### src/rtl/stencil_pkg.sv
// Shared definitions for the Stencil run sequencer: state encoding,
// Lite register word indices and CTRL/STATUS bit positions.
package stencil_pkg;

  typedef enum logic [2:0] {
    ST_IDLE    = 3'd0,
    ST_COEFF   = 3'd1,
    ST_RUN     = 3'd2,
    ST_DRAIN   = 3'd3,
    ST_EOF     = 3'd4,
    ST_RECOVER = 3'd5
  } state_e;

  // Register word indices (byte address bits [4:2]).
  localparam logic [2:0] REG_CTRL      = 3'd0;
  localparam logic [2:0] REG_OUT_LEN   = 3'd1;
  localparam logic [2:0] REG_STATUS    = 3'd2;
  localparam logic [2:0] REG_OUT_COUNT = 3'd3;
  localparam logic [2:0] REG_CYCLES    = 3'd4;

  localparam int CTRL_START_BIT   = 0;
  localparam int CTRL_ABORT_BIT   = 1;
  localparam int CTRL_IRQ_EN_BIT  = 2;
  localparam int STATUS_DONE_BIT  = 3;
  localparam int STATUS_ERR_BIT   = 4;
  localparam int STATUS_SHORT_BIT = 5;

  // States in which Stencil is actively running and the cycle counter ticks.
  function automatic logic is_active(state_e s);
    return (s == ST_COEFF) || (s == ST_RUN) || (s == ST_DRAIN);
  endfunction

endpackage

### src/rtl/stencil_run_ctrl_if.sv
// Xillybus Lite register bus (user_clk is the same clock as bus_clk).
interface stencil_run_ctrl_if;
  logic        wren;
  logic        rden;
  logic [4:0]  addr;
  logic [31:0] wr_data;
  logic [31:0] rd_data;

  modport master (output wren, rden, addr, wr_data, input rd_data);
  modport slave  (input wren, rden, addr, wr_data, output rd_data);
endinterface

### src/rtl/stencil_ctrl_regs.sv
// Lite register block: CTRL/OUT_LEN/STATUS storage, start/abort pulses,
// sticky status bits and the registered read mux.
module stencil_ctrl_regs
  import stencil_pkg::*;
#(
  parameter int CNT_W = 32
) (
  input  logic                 clk,
  input  logic                 rst_n,
  stencil_run_ctrl_if.slave    bus,
  input  state_e               state,
  input  logic [CNT_W-1:0]     out_count,
  input  logic [CNT_W-1:0]     cycles,
  input  logic                 set_done,
  input  logic                 set_err,
  input  logic                 set_short,
  output logic                 start,
  output logic                 abort,
  output logic [CNT_W-1:0]     out_len,
  output logic                 irq
);

  logic             irq_en_q, irq_en_d;
  logic [CNT_W-1:0] out_len_q, out_len_d;
  logic             done_q, done_d;
  logic             err_q, err_d;
  logic             short_q, short_d;
  logic [31:0]      rd_data_q, rd_data_d;
  logic [31:0]      rd_word;
  logic [2:0]       idx;
  logic             wr_ctrl, wr_len, wr_status;
  logic             unused_addr_lsb;

  assign idx             = bus.addr[4:2];
  assign unused_addr_lsb = ^bus.addr[1:0];

  // Write decode, W1 pulses, W1C sticky status and read mux.
  always_comb begin
    // NOTE: every signal assigned here gets a default first so no latch is inferred.
    wr_ctrl   = bus.wren && (idx == REG_CTRL);
    wr_len    = bus.wren && (idx == REG_OUT_LEN);
    wr_status = bus.wren && (idx == REG_STATUS);

    start = wr_ctrl && bus.wr_data[CTRL_START_BIT];
    abort = wr_ctrl && bus.wr_data[CTRL_ABORT_BIT];

    irq_en_d  = wr_ctrl ? bus.wr_data[CTRL_IRQ_EN_BIT] : irq_en_q;
    out_len_d = wr_len ? bus.wr_data[CNT_W-1:0] : out_len_q;

    // A hardware set in the same cycle as a host clear wins.
    done_d  = (done_q  && !(wr_status && bus.wr_data[STATUS_DONE_BIT]))  || set_done;
    err_d   = (err_q   && !(wr_status && bus.wr_data[STATUS_ERR_BIT]))   || set_err;
    short_d = (short_q && !(wr_status && bus.wr_data[STATUS_SHORT_BIT])) || set_short;

    rd_word = '0;
    unique case (idx)
      REG_CTRL:      rd_word = {29'd0, irq_en_q, 2'b00};
      REG_OUT_LEN:   rd_word = 32'(out_len_q);
      REG_STATUS:    rd_word = {26'd0, short_q, err_q, done_q, state};
      REG_OUT_COUNT: rd_word = 32'(out_count);
      REG_CYCLES:    rd_word = 32'(cycles);
      default:       rd_word = '0;
    endcase
    // Read data captures pre-write register contents and holds between reads.
    rd_data_d = bus.rden ? rd_word : rd_data_q;
  end

  // Register state; all control/status flops cleared by reset.
  always_ff @(posedge clk or negedge rst_n) begin
    if (!rst_n) begin
      irq_en_q  <= 1'b0;
      out_len_q <= '0;
      done_q    <= 1'b0;
      err_q     <= 1'b0;
      short_q   <= 1'b0;
      rd_data_q <= '0;
    end else begin
      // NOTE: sequential state uses non-blocking assignments so all flops update together.
      irq_en_q  <= irq_en_d;
      out_len_q <= out_len_d;
      done_q    <= done_d;
      err_q     <= err_d;
      short_q   <= short_d;
      rd_data_q <= rd_data_d;
    end
  end

  assign bus.rd_data = rd_data_q;
  assign out_len     = out_len_q;
  assign irq         = done_q && irq_en_q;

endmodule

### src/rtl/stencil_run_ctrl.sv
// Run sequencer between the Xillybus FIFOs and Stencil: gates FIFO flags so
// coefficients precede data, counts outputs, drives Stencil reset and EOF.
module stencil_run_ctrl
  import stencil_pkg::*;
#(
  parameter int NUM_COEFF  = 9,
  parameter int CNT_W      = 32,
  parameter int RST_CYCLES = 4
) (
  input  logic        clk,
  input  logic        reset_n,
  input  logic        cfg_wren,
  input  logic        cfg_rden,
  input  logic [4:0]  cfg_addr,
  input  logic [31:0] cfg_wr_data,
  output logic [31:0] cfg_rd_data,
  input  logic        host_in_open,
  input  logic        host_out_open,
  input  logic        host_out_empty,
  input  logic        coeff_empty_raw,
  input  logic        in_empty_raw,
  input  logic        out_full_raw,
  output logic        coeff_empty_g,
  output logic        in_empty_g,
  output logic        out_full_g,
  input  logic        stc_coeff_rd_en,
  input  logic        stc_out_wr_en,
  input  logic        stc_done,
  output logic        stc_reset,
  output logic        eof,
  output logic        irq
);

  localparam int CW   = $clog2(NUM_COEFF + 1);
  localparam int RC_W = $clog2(RST_CYCLES + 1);
  localparam logic [RC_W-1:0] RST_LOAD = RC_W'(RST_CYCLES - 1);

  state_e           state_q, state_d;
  logic [RC_W-1:0]  rst_cnt_q, rst_cnt_d;
  logic [CW-1:0]    coeff_cnt_q, coeff_cnt_d;
  logic [CNT_W-1:0] out_count_q, out_count_d;
  logic [CNT_W-1:0] cycles_q, cycles_d;
  logic [CNT_W-1:0] out_len;
  logic             start, abort;
  logic             set_done, set_err, set_short;
  logic             coeff_rd, out_wr;

  stencil_run_ctrl_if lite ();

  assign lite.wren    = cfg_wren;
  assign lite.rden    = cfg_rden;
  assign lite.addr    = cfg_addr;
  assign lite.wr_data = cfg_wr_data;
  assign cfg_rd_data  = lite.rd_data;

  stencil_ctrl_regs #(.CNT_W(CNT_W)) u_regs (
    .clk       (clk),
    .rst_n     (reset_n),
    .bus       (lite.slave),
    .state     (state_q),
    .out_count (out_count_q),
    .cycles    (cycles_q),
    .set_done  (set_done),
    .set_err   (set_err),
    .set_short (set_short),
    .start     (start),
    .abort     (abort),
    .out_len   (out_len),
    .irq       (irq)
  );

  assign coeff_rd = stc_coeff_rd_en && !coeff_empty_raw;
  // The length guard keeps OUT_COUNT within OUT_LEN even if the host rewrites it mid-run.
  assign out_wr   = stc_out_wr_en && !out_full_raw && (out_count_q < out_len);

  // State register and run counters.
  always_ff @(posedge clk or negedge reset_n) begin
    if (!reset_n) begin
      state_q     <= ST_RECOVER;
      rst_cnt_q   <= RST_LOAD;
      coeff_cnt_q <= '0;
      out_count_q <= '0;
      cycles_q    <= '0;
    end else begin
      state_q     <= state_d;
      rst_cnt_q   <= rst_cnt_d;
      coeff_cnt_q <= coeff_cnt_d;
      out_count_q <= out_count_d;
      cycles_q    <= cycles_d;
    end
  end

  // Next-state, counter updates and status set pulses.
  always_comb begin
    state_d     = state_q;
    rst_cnt_d   = rst_cnt_q;
    coeff_cnt_d = coeff_cnt_q;
    out_count_d = out_count_q;
    cycles_d    = cycles_q;
    set_done    = 1'b0;
    set_err     = 1'b0;
    set_short   = 1'b0;

    if (is_active(state_q) && (cycles_q != '1)) cycles_d = cycles_q + 1'b1;

    unique case (state_q)
      ST_IDLE: begin
        // Abort wins over a simultaneous start.
        if (start && !abort) begin
          if ((out_len != '0) && host_in_open && host_out_open) begin
            state_d     = ST_COEFF;
            coeff_cnt_d = '0;
            out_count_d = '0;
            cycles_d    = '0;
          end else begin
            set_err = 1'b1;
          end
        end
      end
      ST_COEFF: begin
        if (coeff_rd) begin
          coeff_cnt_d = coeff_cnt_q + 1'b1;
          if (coeff_cnt_q == CW'(NUM_COEFF - 1)) state_d = ST_RUN;
        end
      end
      ST_RUN: begin
        if (out_wr) out_count_d = out_count_q + 1'b1;
        if (out_wr && ((out_count_q + 1'b1) == out_len)) begin
          state_d = ST_DRAIN;
        end else if (stc_done) begin
          state_d   = ST_DRAIN;
          set_short = 1'b1;
        end
      end
      ST_DRAIN: begin
        if (host_out_empty) begin
          state_d  = ST_EOF;
          set_done = 1'b1;
        end
      end
      ST_EOF: begin
        if (!host_out_open) begin
          state_d   = ST_RECOVER;
          rst_cnt_d = RST_LOAD;
        end
      end
      ST_RECOVER: begin
        if (rst_cnt_q == '0) state_d = ST_IDLE;
        else                 rst_cnt_d = rst_cnt_q - 1'b1;
      end
      default: begin
        state_d   = ST_RECOVER;
        rst_cnt_d = RST_LOAD;
      end
    endcase

    // Abort or a device closing mid-run overrides any other transition.
    if (is_active(state_q) && (abort || !host_in_open || !host_out_open)) begin
      state_d   = ST_RECOVER;
      rst_cnt_d = RST_LOAD;
      set_err   = 1'b1;
      set_done  = 1'b0;
      set_short = 1'b0;
    end
  end

  // Outputs decoded from the registered state.
  always_comb begin
    stc_reset     = 1'b1;
    coeff_empty_g = 1'b1;
    in_empty_g    = 1'b1;
    out_full_g    = 1'b1;
    eof           = 1'b0;
    unique case (state_q)
      ST_COEFF: begin
        stc_reset     = 1'b0;
        coeff_empty_g = coeff_empty_raw;
        out_full_g    = out_full_raw;
      end
      ST_RUN: begin
        stc_reset  = 1'b0;
        in_empty_g = in_empty_raw;
        out_full_g = out_full_raw;
      end
      ST_DRAIN: stc_reset = 1'b0;
      ST_EOF: begin
        stc_reset = 1'b0;
        eof       = 1'b1;
      end
      default: stc_reset = 1'b1;
    endcase
  end

endmodule

### config.mk
export PLATFORM = asap7
export DESIGN_NAME = stencil_run_ctrl
export DESIGN_NICKNAME = d
export VERILOG_FILES = /design/src/rtl/stencil_pkg.sv /design/src/rtl/stencil_run_ctrl_if.sv /design/src/rtl/stencil_ctrl_regs.sv /design/src/rtl/stencil_run_ctrl.sv
export SDC_FILE = /design/constraint.sdc
export NUM_CORES = 1
export LEC_CHECK = 0
export BUFFER_PORTS_ARGS = -buffer_cell BUFx2_ASAP7_75t_R
export CORE_MARGIN = 2
export CORE_UTILIZATION = 25
export CORNER = TC
export DETAILED_ROUTE_END_ITERATION = 6
export GPL_ROUTABILITY_DRIVEN = 0
export PLACE_DENSITY = 0.42
export SLEW_MARGIN = 20
export SYNTH_ARGS = -nofsm -noshare
export SYNTH_HDL_FRONTEND = slang
export SYNTH_HIERARCHICAL = 1
export SYNTH_MINIMUM_KEEP_SIZE = 0
export SYNTH_SLANG_ARGS = --single-unit
### constraint.sdc
# times in ps, capacitances in fF
create_clock -name clk -period 575 [get_ports clk]
set_clock_uncertainty 20 [all_clocks]
set_input_delay 57.5 -clock clk [delete_from_list [all_inputs] [get_ports clk]]
set_output_delay 57.5 -clock clk [all_outputs]
set_load 0.5 [all_outputs]
# Word-level counts from Yosys, hierarchy flattened
# Index checks and enable logic that the tools add are counted.
# word_totals
wordCells,135
out_inout_bits,38
register_bits,142
in_bits,50
# classes
n_eq_ne,26
magnitude_cmp,1
n_reduce_logical,49
n_addsub,4
muxes,44
# op_table
operator,count
32-bit two-way mux,7
32-bit case mux with 5 select lines,1
"32-bit by 1-bit adder with 32-bit output, second input constant",2
32-bit case mux with 2 select lines,1
3-bit two-way mux,13
32-bit == test,1
32-bit less-than comparator,1
"32-bit != test, second input constant",1
32-bit nonzero test,1
1-bit logical AND,21
3-bit case mux with 6 select lines,1
1-bit two-way mux,16
"3-bit != test, second input constant",5
"3-bit by 2-bit == test with 1-bit output, second input constant",4
4-bit two-way mux,3
"3-bit == test, second input constant",3
3-bit zero test,3
3-bit case mux with 3 select lines,1
1-bit zero test,8
"2-bit != test, second input constant",4
4-bit case mux with 2 select lines,1
4-bit AND reduction,2
8-bit AND reduction,1
4-bit OR reduction,2
other kinds (12),21

# Longest topological paths before layout
# Gate-level depths: netlist of run 1.
# logic_depth
depth_word,9
mapped_depth,13
mapped_depth_nobuf,11

# Cells and area by module
# Netlist of run 1, hierarchy kept.
# modules_own_cells
mod,cells_per_inst,seq_area_each_um2,area_per_inst_um2,instances
stencil_run_ctrl,697,28.052,89.084,1
stencil_ctrl_regs,404,25.777,56.760,1

# Worst setup path after synthesis of run 1
# Ideal clock, no wire load.
# synth_path
kind,reg-to-reg
from,register out_count_q[4]
to,register state_q[1]
n_path_buf,1
setup_slack_ps,94.8
setup_ps,18.4
required_ps,536.6
arrival_ps,441.8
path_stages_with_launch,11
period_less_slack_ps,480.2
cell_sequence,DFFASRHQNx1 -> BUFx4f -> OR5x1 -> OR4x1 -> OR3x1 -> XOR2x2 -> AND5x1 -> AND5x2 -> AO31x2 -> AND5x1 -> OR3x2
# synth_between
elab_chain_len,6
word_cells_on_any_way,10
classes_between,1 x add/sub; 1 x order compare; 2 x eq/ne; 3 x mux; 3 x reduce/logical
# synth_lines
element,line,source
start: declaration,stencil_run_ctrl.sv:41,"logic [CNT_W-1:0] out_count_q, out_count_d;"
start signal: assignment,stencil_run_ctrl.sv:88,out_count_q <= out_count_d;
32-bit by 1-bit adder with 32-bit output or 32-bit less-than comparator (tied branches),"stencil_run_ctrl.sv:128, stencil_run_ctrl.sv:74",
32-bit == test or 1-bit logical AND (tied branches),"stencil_run_ctrl.sv:128, stencil_run_ctrl.sv:74",
1-bit logical AND (*),stencil_run_ctrl.sv:128,if (out_wr && ((out_count_q + 1'b1) == out_len)) begin
3-bit two-way mux,stencil_run_ctrl.sv:128,
3-bit case mux with 6 select lines,stencil_run_ctrl.sv:106,unique case (state_q)
3-bit two-way mux,stencil_run_ctrl.sv:158,if (is_active(state_q) && (abort || !host_in_open || !host_out_open)) begin
end signal: assignment,stencil_run_ctrl.sv:85,state_q <= state_d;
end: declaration,stencil_run_ctrl.sv:38,"state_e state_q, state_d;"
# Mark *: on every way between the ends. The rest lies on a longest branch, timed or not.
# A chain may end at the register's enable or synchronous reset.

# Worst setup path in the final report of run 1
# layout_path
from,register out_count_q[1]
to,register state_q[1]
# The elaborated chain is that of the path after synthesis.

==> results of run 1 <==
[per-layer routing]
layer,track usage,share of wire,vias up
M7,0,0,-
M6,0,0.00023,0
M5,0.0139,0.017,2
M4,0.0242,0.065,60
M3,0.134,0.49,460
M2,0.154,0.42,6612
M1,-,-,4233
[synthesized netlist by cell type, types with 2 or more instances]
cell         count  area [um2]
AND2x2          44        3.85
AND3x1          86        7.52
AND4x1          19        1.94
AND5x1           6       0.700
AO21x1          51        4.46
AO21x2          27        2.76
AO221x1          3       0.437
AO22x1           3       0.394
AO31x2           2       0.467
AO32x1          13        1.52
AOI21x1         30        3.50
AOI221x1         2       0.408
AOI22x1         23        3.35
BUFx12f          3       0.787
BUFx2           42        3.06
BUFx3           13        1.14
BUFx4f           4       0.467
BUFx6f           6       0.875
DFFASRHQNx1    142        53.8
INVx1          153        6.69
INVx2            3       0.175
MAJx2            8        1.05
NAND2x1         29        2.54
NAND3x1          3       0.481
NOR2x1          56        4.90
NOR3x1           3       0.481
OA211x2          7       0.816
OA21x2          19        1.94
OA22x2          15        2.19
OAI21x1         54        6.30
OAI22x1          3       0.437
OR2x2           41        3.59
OR3x1           53        4.64
OR4x1           49        5.00
OR5x1           12        1.40
TIEHIx1          2      0.0875
XNOR2x2         49        7.86
XOR2x2          16        2.57
[registers in the layout (all words and copies together), names as in the netlist]
signal and count:
rst_cnt_q 3, u_regs/bus.rd_data 32, u_regs/short_q 1, state_q 3
u_regs/done_q 1, u_regs/err_q 1, u_regs/out_len 32, cycles_q 32
out_count_q 32, u_regs/irq_en_q 1, coeff_cnt_q 4
[cell type report]
type | instances | area, um2
Timing Repair Buffer | 205 | 16.5
Multi-Input combinational cell | 733 | 78.7
Tap cell | 176 | 5.13
Tie cell | 142 | 6.21
Inverter | 156 | 6.88
Clock buffer | 23 | 6.40
Sequential cell | 142 | 53.8
Fill cell | 2795 | 398
Clock inverter | 9 | 1.05
[worst paths after layout]
check	startpoint	endpoint	slack (ps)	depth (start not counted)
min reg2reg	u_regs/bus.rd_data[21]	u_regs/bus.rd_data[21]	37	1
max reg2reg	out_count_q[1]	state_q[1]	54	9
max	out_count_q[1]	state_q[1]	54	9
min in group asynchronous	reset_n	u_regs/out_len[24]	13	4
max in group asynchronous	reset_n	cycles_q[19]	439	5
min	cfg_rden	u_regs/bus.rd_data[3]	6	2
[per-stage QoR]
step	cells	hold WS, ps	setup WS [ps]	cell area [um2]
after global placement	1482	38.4	68.9	161
after detailed placement	1482	38.1	68.7	161
after CTS	1583	2.16	59.4	174
after global routing	1586	2.16	48.8	175
final	1586	6.42	54.0	175
after floorplan	1241	10.8	94.8	152
[kinds of logic (layout without fill, tap and decap cells)]
kind of cell	Yosys count	count (layout)	share of synthesized area
and+or+nand+nor	404	404	0.258
DFF	142	142	0.369
buffers and inverters	224	393	0.0905
adders and majority gates	8	8	0.00720
AOI/OAI and AO/OA	255	255	0.202
other	2	142	0.000600
xor gates and xnor gates	66	66	0.0727
[what timing repair did]
| item | CTS | global route |
|---|---|---|
| hold buffers | 69 | 1 |
| gates resized for setup | 0 | 0 |
| hold endpoints to repair | 69 | 20 |
[power breakdown]
part           leakage, nW  switching (W)  total [W]  internal (W)
logic                 97.7       0.000218   0.000430      0.000212
clock network         11.0       0.000149   0.000391      0.000242
registers             24.0      0.0000450   0.000338      0.000293
total                  133       0.000411    0.00116      0.000747
==> out/results.txt, run 1 <==
Clk Latency, worst-skew pair = 82 ps
Tcrit/Tclk final = 0.906
Gr usage total = 0.0671
Clock sink count = 142
Wl on M2 = 1.88 mm
IO buf count = 85
Critical path class = flop to flop
First-pass iteration count of the detailed router = 4
Most used cell, CP = AND5x1
Largest net degree at the start of global routing = 69
Share of cells above drive strength 1 = 0.336
Overall routed net length = 4.43 mm
N_diodes = 0
Max Root-Sink Buffers = 2
Crit path buffers/inverters = 0
Post-Syn Instances = 1,101
Synthesized flop and latch total = 142
Grt ovf = 0
Number of hold violations in the final report = 0
Worst EP required = 615 ps
Routed M3 length = 2.18 mm
Routed wl M4 = 289 um
Prevailing post-synth register cell = DFFASRHQNx1
Slowest CP cell = DFFASRHQNx1
Clk Tree Root Cell = BUFx8
First-pass GRT wire length = 6.43 mm
Sequential area share after synthesis = 0.369
Worst-Margin Slew = 186 ps
Synth cell types = 45
Syn_area_per_cell = 0.132 um2
Synth warnings = 33
Worst-path maximum fanout = 8
Commonest non-fill, non-tap cell in the layout = BUFx2
Peak supply drop = 2320 uV
Core area = 572 um2
TritonCTS buffer count = 17
Die W = 28.2 um
Critical Path Source Type = flop
Hold Path Class = primary input to flop
Ys async rst share = 1.00
Initial drt markers = 224
Post-route setup TNS = 0 ps
CP endpoint kind = flop
Most frequent cells in the layout = 155 x BUFx2, 152 x INVx1, 142 x DFFASRHQNx1, 142 x TIEHIx1, 86 x AND3x1
Die Span Y = 28.2 um
Worst-path clk slew = 14 ps
Nets = 1,447
RSZ-0062 raised after global routing = false
Endpoints failing setup = 0
ANT nets after route = 0
Starting Density = 0.255
CTS tree = built
Max-Cap Viols = 0
CTS H-tree depth = 4
Data arrival, critical path = 562 ps
Final Core Density = 0.305
Crit path max-delay family = simple AND/OR/NAND/NOR gates
Number of global-route vias before repair = 10,200
DRC viols = 0
Peak Freq = 1920 MHz
Rel. slew slack = 0.420
Total power = 0.00116 W
Max Transition Viols Final = 0
Setup Buffers After CTS = 0
Pleak = 133 nW
Wire per inst = 2.79 um
Cell Pwr Density = 6630 nW/um2
Die area = 793 um2
Status = completed
Ports = 88
Crit path time final = 521 ps
Worst path cell trace = OR5x1 -> OR4x1 -> OR3x1 -> XOR2x2 -> AND5x1 -> AND5x2 -> AO31x2 -> AND5x1 -> OR3x2
Max incr delay on CP = 81 ps
Synth-to-Final Area Change = 19.8%
Vias = 11,400
Via-per-instance ratio = 7.17
Mapped cell area = 146 um2
Hpwl dp = 3.35 mm
Num rows = 88
(Power assumes the default switching activity.)
==> run 2, diff against run 1 <==
--- a/config.mk
+++ b/config.mk
@@ -11,6 +11,7 @@
 export CORNER = TC
 export DETAILED_ROUTE_END_ITERATION = 6
 export GPL_ROUTABILITY_DRIVEN = 0
+export MAX_ROUTING_LAYER = M5
 export PLACE_DENSITY = 0.42
 export SLEW_MARGIN = 20
 export SYNTH_ARGS = -nofsm -noshare
==> run 2 against run 1 <==
  * Sequential share of layout area rose by 0.12 points
  * Clock power fell by 2%
  * Final area down 0.40%
  * Routed wire length is 0.50% lower
  * Worst setup slack improved by 4.4 ps
  * Worst hold slack got worse by 0.44 ps
  * Sequential cell count is the same
  * Register-to-register slack gained 4 ps
  * Highest routed layer is now M5
  * Combinational power about the same
  * Non-clock buffer count down 4
==> out/results.txt, run 2 (synthesized netlist as in run 1, its figures left out) <==
Nets = 1,443 (-0.28%)
N_diodes = 0 (unchanged)
Most frequent cells in the layout = 156 x BUFx2, 152 x INVx1, 142 x DFFASRHQNx1, 142 x TIEHIx1, 86 x AND3x1
Crit path time final = 517 ps (-4.41 ps)
Critical path class = flop to flop
Post-route setup TNS = 0 ps (unchanged)
Worst-path maximum fanout = 8 (unchanged)
Number of hold violations in the final report = 0 (unchanged)
Gr usage total = 0.0868 (+0.0198)
Hpwl dp = 3.35 mm (-0.11%)
Wire per inst = 2.79 um (-0.18%)
DP Worst Slack = 68.9 ps (+0.203 ps)
Max Transition Viols Final = 0 (unchanged)
Final Worst Setup Slack = 58.4 ps (+4.41 ps)
CP endpoint kind = flop
Worst-path clk slew = 13 ps (about the same)
Cts repair resizes = 0 (unchanged)
Critical Path Source Type = flop
Die Span Y = 28.2 um (unchanged)
Reg area = 53.8 um2 (unchanged)
Peak supply drop = 2180 uV (-6.0%)
Setup Buffers After CTS = 0 (unchanged)
Hold Path Class = primary input to flop
Status = completed
Clock sink count = 142 (unchanged)
Cell Pwr Density = 6610 nW/um2 (-0.34%)
Max Root-Sink Buffers = 2 (unchanged)
Initial drt markers = 253 (+13%)
CTS tree = built
Synth-to-Final Area Change = 19.3%
Share of cells above drive strength 1 = 0.334 (-0.00236)
Starting Density = 0.255 (unchanged)
Multi-input gate area = 78.7 um2 (unchanged)
TritonCTS buffer count = 17 (unchanged)
Pleak = 132 nW (-0.64%)
Num rows = 88 (unchanged)
Placed insts = 1,479 (-0.20%)
Peak Freq = 1940 MHz (+0.85%)
Commonest non-fill, non-tap cell in the layout = BUFx2
Worst EP required = 616 ps (about the same)
Max-Cap Viols = 0 (unchanged)
Die area = 793 um2 (unchanged)
Largest net degree at the start of global routing = 69 (unchanged)
First-pass iteration count of the detailed router = 4 (unchanged)
# fillers = 2,779 (-0.57%)
ANT nets after route = 0 (unchanged)
Ports = 88 (unchanged)
DRC viols = 0 (unchanged)
Number of global-route vias before repair = 10,400 (+2.0%)
Rel. slew slack = 0.409 (-0.0111)
Endpoints failing setup = 0 (unchanged)
Data arrival, critical path = 558 ps (-4 ps)
Clk Latency, worst-skew pair = 81 ps (about the same)
Final non-filler cell total = 1,581 (-0.32%)
Vias = 11,400 (+0.36%)
Die W = 28.2 um (unchanged)
Clk Tree Root Cell = BUFx8
IO buf count = 85 (unchanged)
Core area = 572 um2 (unchanged)
Via-per-instance ratio = 7.22 (+0.68%)
Overall routed net length = 4.41 mm (-0.50%)
RSZ-0062 raised after global routing = false
CTS H-tree depth = 4 (unchanged)
Tcrit/Tclk final = 0.898 (-0.00768)
Worst-Margin Slew = 189 ps (+3.55 ps)
First-pass GRT wire length = 6.39 mm (-0.59%)
Grt ovf = 0 (unchanged)
## run 2: final cells by class
| class | instances | area share |
|---|---|---|
| clock inverter | 6 | 0.00327 |
| timing repair buffer | 201 | 0.0927 |
| inverter | 156 | 0.0396 |
| tie | 142 | 0.0357 |
| multi-input combinational | 733 | 0.452 |
| tap | 176 | 0.0295 |
| sequential | 142 | 0.309 |
| clock buffer | 25 | 0.0375 |
## run 2: through the flow
step                power, W  utilization  instance area [um2]  hold WS [ps]
CTS                  0.00116        0.303                  173         0.249
global route         0.00119        0.304                  174          1.30
global placement    0.000762        0.282                  161          38.1
floorplan           0.000680            -                  152          10.8
finish               0.00115        0.304                  174          5.98
detailed placement  0.000762        0.282                  161          37.6
## run 2: final timing paths
check,cells after the start,slack [ps],end,from
worst max-delay path,9,58,state_q[1],out_count_q[1]
worst min-delay path,2,6,u_regs/bus.rd_data[3],cfg_rden
worst max register to register,9,58,state_q[1],out_count_q[1]
worst min register to register,1,37,u_regs/bus.rd_data[19],u_regs/bus.rd_data[19]
max in group asynchronous,5,429,u_regs/bus.rd_data[19],reset_n
min in group asynchronous,4,16,u_regs/bus.rd_data[0],reset_n
## run 2: where the power goes
group          switching (W)  total [W]  internal, W
combinational       0.000218   0.000429     0.000212
sequential         0.0000447   0.000337     0.000293
clock               0.000141   0.000383     0.000241
total               0.000404    0.00115     0.000746
## run 2: routing by layer
| layer | GRT usage | wire length [um] | part of all wire | vias to the layer above |
|---|---|---|---|---|
| M1 | - | - | - | 4223 |
| M2 | 0.154 | 1860 | 0.42 | 6634 |
| M3 | 0.134 | 2180 | 0.49 | 490 |
| M4 | 0.0192 | 275 | 0.062 | 61 |
| M5 | 0.0165 | 97 | 0.022 | 0 |
| M6 | - | 0 | 0 | 0 |
| M7 | - | 0 | 0 | - |
## run 2: what timing repair did
action / in CTS / in global routing
hold endpoints to repair: 58 / 20
hold buffers: 68 / 1
setup endpoints to repair: 0 / 0
## run 2: worst max-delay path, cell delays in order (launching register included)
cell and delay [ps]:
DFFASRHQNx1 80, OR5x1 64, OR4x1 59, OR3x1 44, XOR2x2 41, AND5x1 45, AND5x2 46, AO31x2 32
AND5x1 43, OR3x2 18
==> run 3, diff against run 2 <==
--- a/config.mk
+++ b/config.mk
@@ -6,7 +6,6 @@
 export NUM_CORES = 1
 export LEC_CHECK = 0
 export BUFFER_PORTS_ARGS = -buffer_cell BUFx2_ASAP7_75t_R
-export CORE_MARGIN = 2
 export CORE_UTILIZATION = 25
 export CORNER = TC
 export DETAILED_ROUTE_END_ITERATION = 6
@@ -16,6 +15,4 @@
 export SLEW_MARGIN = 20
 export SYNTH_ARGS = -nofsm -noshare
 export SYNTH_HDL_FRONTEND = slang
-export SYNTH_HIERARCHICAL = 1
-export SYNTH_MINIMUM_KEEP_SIZE = 0
 export SYNTH_SLANG_ARGS = --single-unit
==> constraint.sdc (replaced) <==
# times in ps, capacitances in fF
create_clock -name clk -period 670 [get_ports clk]
set_clock_uncertainty 20 [all_clocks]
set_input_delay 67 -clock clk [delete_from_list [all_inputs] [get_ports clk]]
set_output_delay 67 -clock clk [all_outputs]
set_load 0.5 [all_outputs]
==> run 3 against run 2 <==
  * Global-route usage is 0.55 points higher
  * Fmax is 12% lower
  * Total power is 23% lower
  * Largest power group is now the clock network
  * Highest routed layer unchanged
==> out/results.txt, run 3 <==
Gr usage total = 0.0924 (+0.00553)
Yosys top cell area share = 0.409 (+0.0400)
Reg2reg path depth = 10 (+1)
Mapped cell area = 132 um2 (-9.8%)
Nets = 1,242 (-14%)
Max Root-Sink Buffers = 2 (unchanged)
Hpwl dp = 2.61 mm (-22%)
First-pass iteration count of the detailed router = 4 (unchanged)
Number of hold violations in the final report = 0 (unchanged)
Pleak = 113 nW (-15%)
Grt ovf = 0 (unchanged)
Rel. slew slack = 0.302 (-0.107)
Dpl cell area = 146 um2 (-9.4%)
CTS tree = built
Syn_area_per_cell = 0.141 um2 (+6.3%)
Starting Density = 0.253 (-0.00144)
Vias = 9,957 (-13%)
Max-Cap Viols = 0 (unchanged)
Tcrit/Tclk final = 0.874 (-0.0247)
Number of global-route vias before repair = 8,789 (-15%)
Prevailing post-synth register cell = DFFASRHQNx1
Endpoints failing setup = 0 (unchanged)
Main area contributors after synthesis = DFFASRHQNx1 41%, XNOR2x2 6.7%, AO21x1 4.7%
Worst-path maximum fanout = 9 (+1)
Most frequent cells in the layout = 142 x DFFASRHQNx1, 142 x TIEHIx1, 139 x BUFx2
Post-route cell area = 157 um2 (-9.5%)
IO buf count = 85 (unchanged)
Synth area leader = DFFASRHQNx1
Die Span Y = 24.9 um (-11%)
Wire per inst = 2.64 um (-5.4%)
Sequential area share after synthesis = 0.409 (+0.0400)
Num rows = 84 (-4.5%)
Clk Tree Root Cell = BUFx8
Core area = 519 um2 (-9.3%)
Synth warnings = 1 (-97%)
Synth cell types = 37 (-18%)
Routed wl M4 = 170 um (-38%)
Final Core Density = 0.303 (-0.000860)
Synth-to-Final Area Change = 19.6%
Ys async rst share = 1.00 (unchanged)
CTS H-tree depth = 4 (unchanged)
Post-Syn Instances = 935 (-15%)
Worst R2R End = state_q[0]
Crit Reg-Reg Startpoint = out_count_q[0]
Largest net degree at the start of global routing = 76 (+10%)
Peak supply drop = 1930 uV (-12%)
Worst-Margin Slew = 223 ps (+34.3 ps)
Data arrival, critical path = 624 ps (+66 ps)
N_diodes = 0 (unchanged)
DP Worst Slack = 88.9 ps (+20.0 ps)
Hold Path Class = primary input to async pin
ANT nets after route = 0 (unchanged)
RSZ-0062 raised after global routing = false
Die area = 622 um2 (-22%)
Reg area = 53.8 um2 (unchanged)
Count leader, synth = DFFASRHQNx1
# fillers = 2,548 (-8.3%)
Ports = 88 (unchanged)
Worst-path clk slew = 14 ps (about the same)
Cts repair resizes = 0 (unchanged)
Routed M3 length = 1.69 mm (-23%)
Share of cells above drive strength 1 = 0.354 (+0.0200)
Final Worst Setup Slack = 84.6 ps (+26.2 ps)
Clk Latency, worst-skew pair = 81 ps (about the same)
Worst EP required = 709 ps (+92 ps)
First-pass GRT wire length = 5.33 mm (-17%)
Critical Path Source Type = flop
Critical path class = flop to flop
Cts hold-fix bufs = 47 (-31%)
TritonCTS buffer count = 17 (unchanged)
CP endpoint kind = flop
Clock sink count = 142 (unchanged)
Total power = 0.000880 W (-23%)
Multi-input gate area = 69.6 um2 (-12%)
Synthesized flop and latch total = 142 (unchanged)
Overall routed net length = 3.62 mm (-18%)
DRC viols = 0 (unchanged)
R2R setup slack = 85 ps (+26 ps)
Status = completed
Peak Freq = 1710 MHz (-12%)
Post-route setup TNS = 0 ps (unchanged)
Cell Pwr Density = 5590 nW/um2 (-15%)
Via-per-instance ratio = 7.26 (+0.58%)
Die W = 24.9 um (-11%)
Most common library cells after synthesis = 142 x DFFASRHQNx1, 97 x INVx1, 70 x AO21x1
Crit path time final = 585 ps (+68.8 ps)
Setup Buffers After CTS = 0 (unchanged)
Wl on M2 = 1.66 mm (-11%)
Max Transition Viols Final = 0 (unchanged)
Initial drt markers = 247 (-2.4%)
[run 3: cell families (layout without fill, tap and decap cells)]
logic type | count (synthesis) | count (layout) | share of synthesized area
compound gates | 220 | 220 | 0.190
xor+xnor | 74 | 74 | 0.0902
fa+ha+maj | 10 | 10 | 0.00997
buf+inv | 147 | 275 | 0.0615
flops | 142 | 142 | 0.409
other cells | 1 | 142 | 0.000332
simple gates | 341 | 341 | 0.239
[run 3: metal layers]
layer  up-vias  share of wire  track usage
M1        3641              -            -
M2        5855           0.46        0.180
M3         377           0.47        0.134
M4          84          0.047       0.0140
M5           0          0.027       0.0192
M6           0              0            -
M7           -              0            -
[run 3: per-stage QoR]
stage	cells	hold slack, ps
final	1372	3.20
after CTS	1366	0.267
after global placement	1288	35.0
after global routing	1372	0.736
after floorplan	1076	20.3
after detailed placement	1288	34.8
[run 3: layout make-up]
type | instances | area share
Clock buffer | 27 | 0.0413
Clock inverter | 4 | 0.00204
Inverter | 97 | 0.0269
Multi-Input combinational cell | 645 | 0.442
Sequential cell | 142 | 0.342
Tap cell | 168 | 0.0311
Tie cell | 142 | 0.0394
Timing Repair Buffer | 147 | 0.0750
[run 3: critical path: stages (launching register included)]
cell and delay [ps]:
DFFASRHQNx1 90, OR4x2 69, OR4x1 46, OR3x2 48, OR5x1 57, OR5x1 57
XOR2x2 31, OR5x1 45, OR5x1 55, AO21x1 29, AOI21x1 11
[run 3: where the power goes]
group	internal, W	total [W]	switching (W)	leakage (nW)
Sequential	0.000242	0.000298	0.0000556	24.0
Clock	0.000201	0.000317	0.000115	10.3
Combinational	0.000146	0.000266	0.000120	78.4
[run 3: worst max-delay path by stage]
stage                              start          to  slack, ps  cells past startpoint
after floorplan           out_count_q[0]  state_q[0]        118                     12
after global placement    out_count_q[0]  state_q[0]         89                     10
after global routing      out_count_q[0]  state_q[0]         73                     10
final                     out_count_q[0]  state_q[0]         85                     10
after detailed placement  out_count_q[0]  state_q[0]         89                     10
after CTS                 out_count_q[0]  state_q[0]         84                     10
